==> src/rtl/regfile_write_arbiter.sv <==
// Round-robin arbiter sharing the register bank's single write port between
// ALU writeback (req0) and load writeback (req1), with a one-cycle write stage.
module regfile_write_arbiter #(
  parameter int DATA_W = 32,
  parameter int ADDR_W = 5,
  parameter int N_REGS = 32
) (
  input  logic              clk,
  input  logic              reset,
  input  logic              hold,
  input  logic              req0,
  input  logic [ADDR_W-1:0] addr0,
  input  logic [DATA_W-1:0] data0,
  output logic              gnt0,
  input  logic              req1,
  input  logic [ADDR_W-1:0] addr1,
  input  logic [DATA_W-1:0] data1,
  output logic              gnt1,
  output logic [N_REGS-1:0] wr_en,
  output logic [DATA_W-1:0] wr_data,
  output logic              busy
);

  logic              prio;
  logic              xfer;
  logic [ADDR_W-1:0] sel_addr;
  logic [DATA_W-1:0] sel_data;
  logic [N_REGS-1:0] dec;

  // Grants are purely combinational so a requester learns of acceptance in
  // the same cycle it asks; the pointer only breaks ties.
  always_comb begin
    gnt0 = 1'b0;
    gnt1 = 1'b0;
    if (!hold) begin
      if (req0 && !req1) begin
        gnt0 = 1'b1;
      end else if (req1 && !req0) begin
        gnt1 = 1'b1;
      end else if (req0 && req1) begin
        if (prio) gnt1 = 1'b1;
        else      gnt0 = 1'b1;
      end
    end
  end

  assign xfer = gnt0 | gnt1;

  always_comb begin
    sel_addr = '0;
    sel_data = '0;
    if (gnt0) begin
      sel_addr = addr0;
      sel_data = data0;
    end else if (gnt1) begin
      sel_addr = addr1;
      sel_data = data1;
    end
  end

  // Register 0 is hardwired zero, so its enable is never raised.
  always_comb begin
    dec = '0;
    dec[sel_addr] = 1'b1;
    dec[0] = 1'b0;
  end

  always_ff @(posedge clk or negedge reset) begin
    if (!reset) begin
      prio <= 1'b0;
    end else if (gnt0) begin
      prio <= 1'b1;
    end else if (gnt1) begin
      prio <= 1'b0;
    end
  end

  // wr_data deliberately keeps its last value on idle cycles.
  always_ff @(posedge clk or negedge reset) begin
    if (!reset) begin
      wr_en   <= '0;
      wr_data <= '0;
      busy    <= 1'b0;
    end else begin
      busy  <= xfer;
      wr_en <= xfer ? dec : '0;
      if (xfer) wr_data <= sel_data;
    end
  end

endmodule

==> config.mk <==
export PLATFORM = ihp-sg13g2
export DESIGN_NAME = regfile_write_arbiter
export DESIGN_NICKNAME = d
export VERILOG_FILES = /design/src/rtl/regfile_write_arbiter.sv
export SDC_FILE = /design/constraint.sdc
export NUM_CORES = 1
export LEC_CHECK = 0
export ABC_AREA = 1
export BUFFER_PORTS_ARGS = -buffer_cell sg13g2_buf_2
export CAP_MARGIN = 20
export CELL_PAD_IN_SITES_DETAIL_PLACEMENT = 1
export CELL_PAD_IN_SITES_GLOBAL_PLACEMENT = 1
export CORE_MARGIN = 20
export CORE_UTILIZATION = 38
export DETAILED_ROUTE_END_ITERATION = 8
export GPL_ROUTABILITY_DRIVEN = 0
export PLACE_DENSITY_LB_ADDON = 0.1
export SLEW_MARGIN = 40
export SYNTH_ARGS = -nofsm -noshare
export SYNTH_HDL_FRONTEND = slang
export SYNTH_SLANG_ARGS = --single-unit
==> constraint.sdc <==
create_clock -name clk -period 2.15 [get_ports clk]
set_clock_uncertainty 0.1 [all_clocks]
set_input_delay 0.3225 -clock clk [delete_from_list [all_inputs] [get_ports clk]]
set_output_delay 0.3225 -clock clk [all_outputs]
set_load 0.1 [all_outputs]
==> Implementation_results.wiki, run 1 <==
{| class="wikitable"
! Metric !! Value
|-
| Clock latency of the later-clocked register in the worst-skew pair || 0.32 ns
|-
| Tap cell count || 0
|-
| Synth warn || 1
|-
| Combinational Power Share || 0.188
|-
| Area added between synthesis and finish || 39.32%
|-
| CP Data Required Time || 1.73 ns
|-
| Average cell area after synthesis || 18.28 um2
|-
| Most common cell after layout, fill and taps aside || sg13g2_buf_2
|-
| Core ar. || 12310 um2
|-
| Via count of the routed design || 2342
|-
| Vias per cell || 5.147
|-
| Violations in the final reports || max-fanout violations
|-
| Detailed-route DRC error count || 0
|-
| Clock buffer count from CTS || 17
|-
| Library cells used by synthesis || 14
|-
| Total standard cell area after synthesis || 4808 um2
|-
| Time the worst path needs with I/O delays and setup || 1.539 ns
|-
| VDD IR max || 10170 uV
|-
| Register area || 3184 um2
|-
| Data arrival time of the critical path || 1.12 ns
|-
| Routed WL per cell || 28.82 um
|-
| Fraction of final layout cells sized beyond drive strength 1 || 0.3802
|-
| Overall die area || 23250 um2
|-
| Deepest level of the CTS H-tree || 4
|-
| Register-to-register setup slack || 0.87 ns
|-
| Clock-pin slew on the worst setup and hold paths || 0.03 ns
|-
| Largest stage delay on the critical path || 0.25 ns
|-
| Unrepaired setup endpoints after global routing || no
|-
| Measured slew at the worst slew-check pin || 0.3162 ns
|-
| Switching component of the power || 875.5 uW
|-
| Maximum number of pins on one net before global-route repair || 17
|-
| TritonCTS clock tree || built
|-
| Cell with the biggest individual delay on the critical path || sg13g2_buf_2
|-
| Cells traversed along the worst timing path || inv_1 -> nand2_2 -> nand2_1 -> inv_2 -> buf_2
|-
| Sw frac || 0.2613
|-
| Detailed router's first-iteration violation count || 76
|-
| Starting density of the core || 0.3905
|-
| Number of antenna violations at the first check in global routing || 0
|-
| Headroom to the max-slew limit || 0.8739
|-
| Routed wire length || 13.12 mm
|-
| Crit Path Class || reg2out
|-
| Commonest cells after routing, fill and taps aside || 144 x sg13g2_buf_2, 72 x sg13g2_nand2_1, 65 x sg13g2_dfrbpq_1, 32 x sg13g2_a22oi_1, 29 x sg13g2_nor2_1
|-
| Max-fanout violation count || 1
|-
| Sequential-to-total area share from yosys stat || 0.6624
|-
| Width of the die || 152.5 um
|-
| Total global routing track utilization || 0.07767
|-
| Hold bufs inserted after CTS || 0
|-
| Hold WC Path Type || in2reg
|-
| Cells resized by post-CTS repair || 0
|-
| Achievable Freq || 0.6496 GHz
|-
| Number of search-and-repair iterations in the first detailed-routing pass || 4
|-
| Internal Dissipation || 2.474 mW
|-
| Flops & latches, synth || 65
|-
| Number of hold violations in the final report || 0
|-
| Sum of net half-perimeters after detailed placement || 10.88 mm
|-
| Crit path launch type || flop
|-
| Worst-case clock buffer depth || 2
|-
| Total power density per cell area || 500.1 nW/um2
|-
| Antenna cell count || 0
|-
| Global-route wire length before repair || 19.55 mm
|-
| Outcome || finished with violations
|-
| I/O pin total || 146
|-
| Final #Nets || 521
|-
| Critical Path Fanout Max || 7
|-
| Reg power frac || 0.533
|-
| Mapped Cells || 263
|-
| Static leakage power || 349.5 nW
|-
| Remaining global-route overflow || 0
|-
| Count of final setup violators || 0
|-
| CTS Sinks || 65
|-
| Number of fillers in the final layout || 857
|-
| CTS root buf || sg13g2_buf_4
|-
| Die height || 152.5 um
|-
| Placement row count || 29
|-
| Number of buffers inserted to repair setup after CTS || 0
|-
| Worst Hold Slack || 0.08795 ns
|-
| Via count of the first global-routing pass || 2637
|-
| IO Port Bufs || 144
|-
| Synthesized Nets || 342
|-
| Area of the multi-input gates || 1452 um2
|-
| Final slew viol count || 0
|-
| Post-route clock period utilization || 0.7160
|-
| TNS Setup || 0 ns
|-
| Residual antenna-violating net count after detailed routing || 0
|-
| Max Cap Viol || 0
|-
| Type of element capturing the critical path || output pin
|-
| Part of the total power dissipated in the clock network || 0.279
|}
==> synth_stat cells <==
master,count,share of area
sg13g2_dfrbpq_1,65,0.66
sg13g2_nor2b_1,13,0.025
sg13g2_inv_1,12,0.014
sg13g2_nand3_1,15,0.028
sg13g2_tielo,1,0.0015
sg13g2_a22oi_1,32,0.072
sg13g2_nand2_1,72,0.11
sg13g2_nand2_2,4,0.0091
sg13g2_nor2_2,5,0.011
sg13g2_inv_2,3,0.0045
sg13g2_o21ai_1,2,0.0038
sg13g2_nor2_1,29,0.044
sg13g2_buf_2,3,0.0057
sg13g2_buf_1,7,0.011
==> layer usage <==
metal / track usage / wire (um)
Metal5: 0 / 0
Metal4: 0 / 22
Metal3: 0.1221 / 5734
Metal2: 0.1977 / 7358
==> power groups by stage <==
stage / Combinational, mW / Sequential (mW) / Clock, mW
after floorplan: 0.112 / 2.13 / 0
after global placement: 0.629 / 1.80 / 0
after detailed placement: 0.636 / 1.80 / 0
after CTS: 0.637 / 1.79 / 0.958
after global routing: 0.664 / 1.79 / 1.01
final: 0.629 / 1.79 / 0.935
==> area by class of cell <==
class | instances | share of cell area
Tie cell | 1 | 0.001083
Clock buffer | 17 | 0.05850
Clock inverter | 15 | 0.01219
Timing Repair Buffer | 170 | 0.2232
Inverter | 15 | 0.01300
Sequential cell | 65 | 0.4754
Multi-Input combinational cell | 172 | 0.2167
==> per-stage QoR <==
stage          power (mW)  std cells  area, um2  setup slack (ns)    util
2_1_floorplan       2.241        263       4808            0.7784       -
3_3_place_gp        2.429        423       6225            0.6925  0.5056
3_5_place_dp        2.437        423       6225            0.6203  0.5056
4_1_cts             3.382        455       6699            0.5869  0.5441
5_1_grt             3.466        455       6699            0.5042  0.5441
6_report            3.350        455       6699            0.6107  0.5441
==> worst max-delay path: cells and delay by family, from the launching register on <==
family,cells,cell delay (ns)
buffers and inverters,3,0.42
DFF,1,0.20
and+or+nand+nor,2,0.18
==> final timing paths <==
check / startpoint / to / depth (start not counted)
max: prio / gnt1 / 5
min: data1[7] / wr_data[7] / 3
max reg2reg: prio / wr_data[14] / 7
min reg2reg: wr_data[9] / wr_data[9] / 2
max in group asynchronous: reset / wr_en[28] / 3
min in group asynchronous: reset / busy / 1
==> cell families after synthesis <==
kind of cell    after synthesis  share of synthesized area
flops                        65                     0.6624
simple gates                138                     0.2257
other cells                   1                   0.001510
compound gates               34                    0.07599
buf+inv                      25                    0.03435
==> state kept, by name, summed over array words and instances (netlist names) <==
name and cells:
busy 1, wr_en 31, wr_data 32, prio 1
(Power assumes the default switching activity.)
==> inputs of run 2 (changes only) <==
- CORE_UTILIZATION: 38 -> 36
- clock period: 2.15 -> 1.6 ns (I/O delays scaled with it)
==> run 2 against run 1 <==
The run still ends with max-fanout violations unresolved. Critical path depth is 3 higher. Wire length up 9.0%. Sequential power grew 34%. Register-to-register slack lost 0.75 ns. Total power is 37% higher. Cell area rose by 8.5%. Largest cell class unchanged. Largest power group unchanged.
==> Implementation_results.wiki, run 2 (synthesized netlist as in run 1, its figures left out) <==
{| class="wikitable"
! Metric !! Value
|-
| Outcome || finished with violations
|-
| Violations in the final reports || max-fanout violations
|-
| Type of element capturing the critical path || flop
|-
| Vias per cell || 5.212
|-
| Part of the total power dissipated in the clock network || 0.276
|-
| Fraction of final layout cells sized beyond drive strength 1 || 0.3621
|-
| Via count of the routed design || 2533
|-
| Final slew viol count || 0
|-
| Unrepaired setup endpoints after global routing || no
|-
| Clock buffer count from CTS || 17
|-
| RR Endpoint || wr_data[25]
|-
| CP Data Required Time || 1.71 ns
|-
| Min setup slack post-route || 0.1172 ns
|-
| Largest regs || wr_data: 32 flops, wr_en: 31 flops
|-
| CTS root buf || sg13g2_buf_4
|-
| Placement row count || 29
|-
| Count of placed standard cells including taps || 425
|-
| Max Cap Viol || 0
|-
| Cell family with the largest share of critical-path delay || buffers and inverters
|-
| Maximum number of pins on one net before global-route repair || 17
|-
| Remaining global-route overflow || 0
|-
| Worst path bufs/invs || 4
|-
| Max-fanout violation count || 1
|-
| Combinational Power Share || 0.200
|-
| Sum of net half-perimeters after detailed placement || 10.98 mm
|-
| Number of search-and-repair iterations in the first detailed-routing pass || 4
|-
| Antenna cell count || 0
|-
| Global-route wire length before repair || 20.27 mm
|-
| Number of fillers in the final layout || 835
|-
| IO Port Bufs || 144
|-
| Largest stage delay on the critical path || 0.40 ns
|-
| I/O pin total || 146
|-
| Time the worst path needs with I/O delays and setup || 1.483 ns
|-
| Cells traversed along the worst timing path || inv_1 -> nand2_2 -> nand2_1 -> inv_2 -> buf_2 -> a22oi_1 -> dlygate4sd3_1 -> nand2_1
|-
| Max reg flops || 32
|-
| Worst Min Path Start || data0[6]
|-
| TritonCTS clock tree || built
|-
| Total power density per cell area || 629.9 nW/um2
|-
| Final #Nets || 552
|-
| Cell with the biggest individual delay on the critical path || sg13g2_dlygate4sd3_1
|-
| Min-Delay Endpoint || wr_data[6]
|-
| Number of antenna violations at the first check in global routing || 0
|-
| Worst-case clock buffer depth || 2
|-
| VDD IR max || 8002 uV
|-
| Critical Path Fanout Max || 8
|-
| Register bank with the most flops || wr_data
|-
| Static leakage power || 345.2 nW
|-
| Post-Place Setup Slack || 0.2527 ns
|-
| Tap cell count || 0
|-
| Headroom to the max-slew limit || 0.8689
|-
| Reg power frac || 0.524
|-
| Hold WC Path Type || in2reg
|-
| Overall die area || 24200 um2
|-
| Routed WL per cell || 29.42 um
|-
| Clock-pin slew on the worst setup and hold paths || 0.03 ns
|-
| Commonest cells after routing, fill and taps aside || 145 x sg13g2_buf_2, 72 x sg13g2_nand2_1, 65 x sg13g2_dfrbpq_1, 32 x sg13g2_a22oi_1
|-
| Hold-critical path depth || 3
|-
| Clock latency of the later-clocked register in the worst-skew pair || 0.33 ns
|-
| Worst reg2reg path startpoint || prio
|-
| Detailed router's first-iteration violation count || 108
|-
| Core ar. || 12630 um2
|-
| Most common cell after layout, fill and taps aside || sg13g2_buf_2
|-
| Dominant cell type by count on the critical path || sg13g2_nand2_1
|-
| Total global routing track utilization || 0.07789
|-
| FF-to-FF path depth || 8
|-
| Achievable Freq || 0.6744 GHz
|-
| Deepest level of the CTS H-tree || 4
|-
| Post-route clock period utilization || 0.9268
|-
| Detailed-route DRC error count || 0
|-
| Via count of the first global-routing pass || 2738
|-
| Routed wire length || 14.30 mm
|-
| Crit path launch type || flop
|-
| Number of hold violations in the final report || 0
|-
| Width of the die || 155.6 um
|-
| Residual antenna-violating net count after detailed routing || 0
|-
| Die height || 155.6 um
|-
| Crit Path Class || reg2reg
|-
| Count of final setup violators || 0
|-
| Register-to-register setup slack || 0.12 ns
|-
| CTS Sinks || 65
|-
| Data arrival time of the critical path || 1.59 ns
|-
| Switching component of the power || 1.200 mW
|-
| Area added between synthesis and finish || 51.09%
|-
| TNS Setup || 0 ns
|-
| Final Instance Count excl. Fillers || 486
|-
| Measured slew at the worst slew-check pin || 0.3287 ns
|-
| Internal Dissipation || 3.376 mW
|-
| Starting density of the core || 0.3807
|-
| Sw frac || 0.2622
|}
==> run 2: cell types whose count changed in the layout (fill, tap and decap cells not counted), sizes merged <==
cell / delta
dlygate4sd3: +29
buf: +2
==> run 2: layout make-up <==
class | count | area, um2 | area share
clock buffers | 17 | 391.9 | 0.05395
clock inverters | 15 | 81.65 | 0.01124
inverters | 15 | 87.09 | 0.01199
multi-input cells | 172 | 1452 | 0.1998
flip-flops and latches | 65 | 3184 | 0.4383
tie cells | 1 | 7.258 | 0.0009990
repair buffers | 201 | 2061 | 0.2837
==> run 2: layer usage <==
| layer | vias to the layer above | track usage | routed length [um] |
|---|---|---|---|
| Metal2 | 1164 | 0.2044 | 8291 |
| Metal5 | - | 0 | 0 |
| Metal4 | 0 | 0 | 84 |
| Metal3 | 22 | 0.1178 | 5921 |
| Metal1 | 1347 | - | - |
==> run 2: worst max path at each step <==
stage / startpoint / endpoint / cells after the start
detailed placement: req1 / wr_data[7] / 8
global placement: hold / wr_data[31] / 8
finish: prio / wr_data[25] / 8
global route: prio / wr_data[5] / 8
floorplan: hold / wr_data[22] / 6
CTS: prio / wr_data[5] / 8
==> run 2: repair_timing <==
item,in CTS,in global routing
hold buffers,17,12
hold endpoints to repair,14,11
resized for setup,0,1
setup endpoints to repair,0,1
setup buffers,0,0
==> run 2: power groups by stage <==
stage	Clock [mW]	Combinational [mW]	Sequential [mW]
after global placement	0	0.858	2.42
after CTS	1.29	0.897	2.40
after global routing	1.36	0.961	2.41
after detailed placement	0	0.869	2.42
after floorplan	0	0.151	2.86
final	1.26	0.914	2.40
==> run 2: worst register-to-register path, stage by stage (launching register included) <==
cell and delay (ns):
sg13g2_dfrbpq_1 0.20, sg13g2_inv_1 0.06, sg13g2_nand2_2 0.07, sg13g2_nand2_1 0.12, sg13g2_inv_2 0.15, sg13g2_buf_2 0.16, sg13g2_a22oi_1 0.06, sg13g2_dlygate4sd3_1 0.40
sg13g2_nand2_1 0.04
==> run 2: stage by stage <==
| step | hold WS (ns) | utilization | total power [mW] | area [um2] |
|---|---|---|---|---|
| final | 0.01631 | 0.5753 | 4.576 | 7265 |
| after global routing | 0.0001784 | 0.5753 | 4.725 | 7265 |
| after CTS | 0.0002952 | 0.5596 | 4.585 | 7067 |
| after detailed placement | 0.1852 | 0.5001 | 3.288 | 6316 |
| after global placement | 0.1809 | 0.5001 | 3.275 | 6316 |
| after floorplan | 0.2115 | - | 3.012 | 4808 |
==> inputs of run 3 (changes only) <==
- ABC_AREA: 1 -> 0
==> run 3 against run 2 <==
The run still ends with max-fanout violations unresolved. Maximum frequency is 1.2% lower. First-iteration DRC count is 1.9% higher. Non-clock buffer count is 20 higher. Via count is 2.9% higher. Die area is 0.81% higher. Critical path type is now reg2out.
==> Implementation_results.wiki, run 3 <==
{| class="wikitable"
! Metric !! Value
|-
| Outcome || finished with violations
|-
| Violations in the final reports || max-fanout violations
|-
| Number of antenna violations at the first check in global routing || 0
|-
| Deepest level of the CTS H-tree || 4
|-
| TritonCTS clock tree || built
|-
| Detailed-route DRC error count || 0
|-
| Number of search-and-repair iterations in the first detailed-routing pass || 4
|-
| Commonest cells after routing, fill and taps aside || 149 x sg13g2_buf_2, 66 x sg13g2_nand2_1, 65 x sg13g2_dfrbpq_1, 45 x sg13g2_dlygate4sd3_1, 37 x sg13g2_a22oi_1
|-
| Count of placed standard cells including taps || 409
|-
| Global-route wire length before repair || 20.70 mm
|-
| CTS root buf || sg13g2_buf_4
|-
| Remaining global-route overflow || 0
|-
| Synth warn || 1
|-
| Tap cell count || 0
|-
| Static leakage power || 360.2 nW
|-
| Crit Path Class || reg2out
|-
| Number of buffers inserted to repair setup after CTS || 0
|-
| Total power density per cell area || 612.8 nW/um2
|-
| I/O pin total || 146
|-
| Final #Nets || 552
|-
| Via count of the first global-routing pass || 2837
|-
| Register area || 3184 um2
|-
| CP Data Required Time || 1.26 ns
|-
| Time the worst path needs with I/O delays and setup || 1.501 ns
|-
| Post-route clock period utilization || 0.9378
|-
| Fraction of synthesized cell area taken by the top area cell type || 0.6553
|-
| Detailed router's first-iteration violation count || 110
|-
| Dominant cell by count in the synthesized netlist || sg13g2_nand2_1
|-
| Hold-critical path depth || 3
|-
| Residual antenna-violating net count after detailed routing || 0
|-
| Routed WL per cell || 29.94 um
|-
| FF-to-FF path depth || 5
|-
| Measured slew at the worst slew-check pin || 0.3972 ns
|-
| Average cell area after synthesis || 19.29 um2
|-
| Critical Path Fanout Max || 8
|-
| Max-fanout violation count || 1
|-
| Largest area contributor in the netlist || sg13g2_dfrbpq_1
|-
| Post-Place Setup Slack || 0.2096 ns
|-
| Crit path launch type || flop
|-
| Cells traversed along the worst timing path || nand2b_2 -> and3_2 -> buf_1 -> buf_16
|-
| Design Area, Final || 7546 um2
|-
| Number of hold violations in the final report || 0
|-
| Unrepaired setup endpoints after global routing || no
|-
| CTS Sinks || 65
|-
| Mapped Cells || 252
|-
| Hold WC Path Type || in2reg
|-
| IO Port Bufs || 144
|-
| Most frequent cells after synthesis || 66 x sg13g2_nand2_1, 65 x sg13g2_dfrbpq_1, 37 x sg13g2_a22oi_1
|-
| Clock-pin slew on the worst setup and hold paths || 0.03 ns
|-
| Max reg flops || 32
|-
| Area added between synthesis and finish || 55.24%
|-
| Final Instance Count excl. Fillers || 486
|-
| Vias per cell || 5.364
|-
| Maximum number of pins on one net before global-route repair || 17
|-
| Register bank with the most flops || wr_data
|-
| Sum of net half-perimeters after detailed placement || 10.74 mm
|-
| Routed length on Metal2 || 8.448 mm
|-
| Total global routing track utilization || 0.07954
|-
| Area of the multi-input gates || 1490 um2
|-
| Synth top area cells || sg13g2_dfrbpq_1 66%, sg13g2_nand2_1 9.9%, sg13g2_a22oi_1 8.3%
|-
| Final core utilization || 0.5752
|-
| Most instantiated flip-flop cell in the synthesis netlist || sg13g2_dfrbpq_1
|-
| Placement row count || 30
|-
| Sequential-to-total area share from yosys stat || 0.6553
|-
| Worst-case clock buffer depth || 2
|-
| Flops & latches, synth || 65
|-
| Headroom to the max-slew limit || 0.8416
|-
| Width of the die || 156.2 um
|-
| Routed wire length || 14.55 mm
|-
| Total standard cell area after synthesis || 4861 um2
|-
| VDD IR max || 11780 uV
|-
| Core ar. || 13120 um2
|-
| Overall die area || 24400 um2
|-
| Library cells used by synthesis || 22
|-
| Routed wl Metal4 || 168 um
|-
| Fraction of final layout cells sized beyond drive strength 1 || 0.3642
|-
| Clock latency of the later-clocked register in the worst-skew pair || 0.33 ns
|-
| Synthesized Nets || 331
|-
| Via count of the routed design || 2607
|-
| TNS Setup || 0 ns
|-
| Max Cap Viol || 0
|-
| Final slew viol count || 0
|-
| Metal3 wire length || 5.935 mm
|-
| Achievable Freq || 0.6664 GHz
|-
| Type of element capturing the critical path || output pin
|-
| Most common cell after layout, fill and taps aside || sg13g2_buf_2
|-
| Clock buffer count from CTS || 17
|-
| Die height || 156.2 um
|-
| Largest stage delay on the critical path || 0.23 ns
|-
| Antenna cell count || 0
|-
| Min setup slack post-route || 0.09948 ns
|-
| Number of fillers in the final layout || 869
|-
| Data arrival time of the critical path || 1.16 ns
|-
| Count of final setup violators || 0
|-
| Cell with the biggest individual delay on the critical path || sg13g2_and3_2
|-
| Starting density of the core || 0.3705
|-
| Placed cell areas || 6338 um2
|-
| Largest regs || wr_data: 32 flops, wr_en: 31 flops
|}
-- run 3: cell count changes after synthesis, moves of 6 or more --
cell,before,now
sg13g2_nand2_1,72,66
sg13g2_and2_1,0,14
sg13g2_nor2b_1,13,0
sg13g2_nor3_1,0,26
sg13g2_nand3_1,15,1
sg13g2_nor2_1,29,4
sg13g2_inv_1,12,2
-- run 3: power by group --
part           internal, mW  switching (mW)
logic                 0.268           0.684
clock network         0.781           0.493
registers              2.36          0.0412
total                  3.41            1.22
-- run 3: layer usage --
layer | part of all wire | track usage | vias up
Metal4 | 0.012 | 0 | 0
Metal5 | 0 | 0 | -
Metal1 | - | - | 1374
Metal3 | 0.41 | 0.1178 | 28
Metal2 | 0.58 | 0.2118 | 1205
-- run 3: final cells by class --
type | count | area share
timing repair buffer | 221 | 0.3155
clock inverter | 15 | 0.01082
tie | 1 | 0.0009618
sequential | 65 | 0.4220
multi-input combinational | 165 | 0.1974
clock buffer | 17 | 0.05194
inverter | 2 | 0.001443
-- run 3: cells by family (layout without fill, tap and decap cells) --
family | Yosys count | after routing | synth area share
compound gates | 40 | 40 | 0.08895
buf+inv | 21 | 255 | 0.03696
flops | 65 | 65 | 0.6553
other cells | 1 | 1 | 0.001494
simple gates | 125 | 125 | 0.2173
-- run 3: what timing repair did --
action	4_1_cts	5_1_grt
hold endpoints to repair	32	11
hold buffers	34	11
resized for setup	0	1
endpoints found under the setup margin	0	1
-- run 3: stage by stage --
step	power, mW	hold WS (ns)
after CTS	4.633	0.0005960
final	4.625	0.01481
after global placement	3.293	0.2101
after detailed placement	3.301	0.2153
after floorplan	3.033	0.2096
after global routing	4.778	0.0004632
-- run 3: worst paths after layout --
check / startpoint / slack, ns / end
worst max register to register: prio / 0.32 / wr_en[18]
min in group asynchronous: reset / 0.05 / wr_en[3]
max in group asynchronous: reset / 0.93 / wr_en[28]
worst min register to register: wr_data[1] / 0.22 / wr_data[1]
worst max-delay path: prio / 0.1 / gnt1
worst min-delay path: data1[1] / 0.01 / wr_data[1]
-- run 3: critical path: cells and delay by family (launching register included) --
| kind | cells | cell delay [ns] |
|---|---|---|
| DFF | 1 | 0.21 |
| and+or+nand+nor | 2 | 0.37 |
| buffers and inverters | 2 | 0.25 |
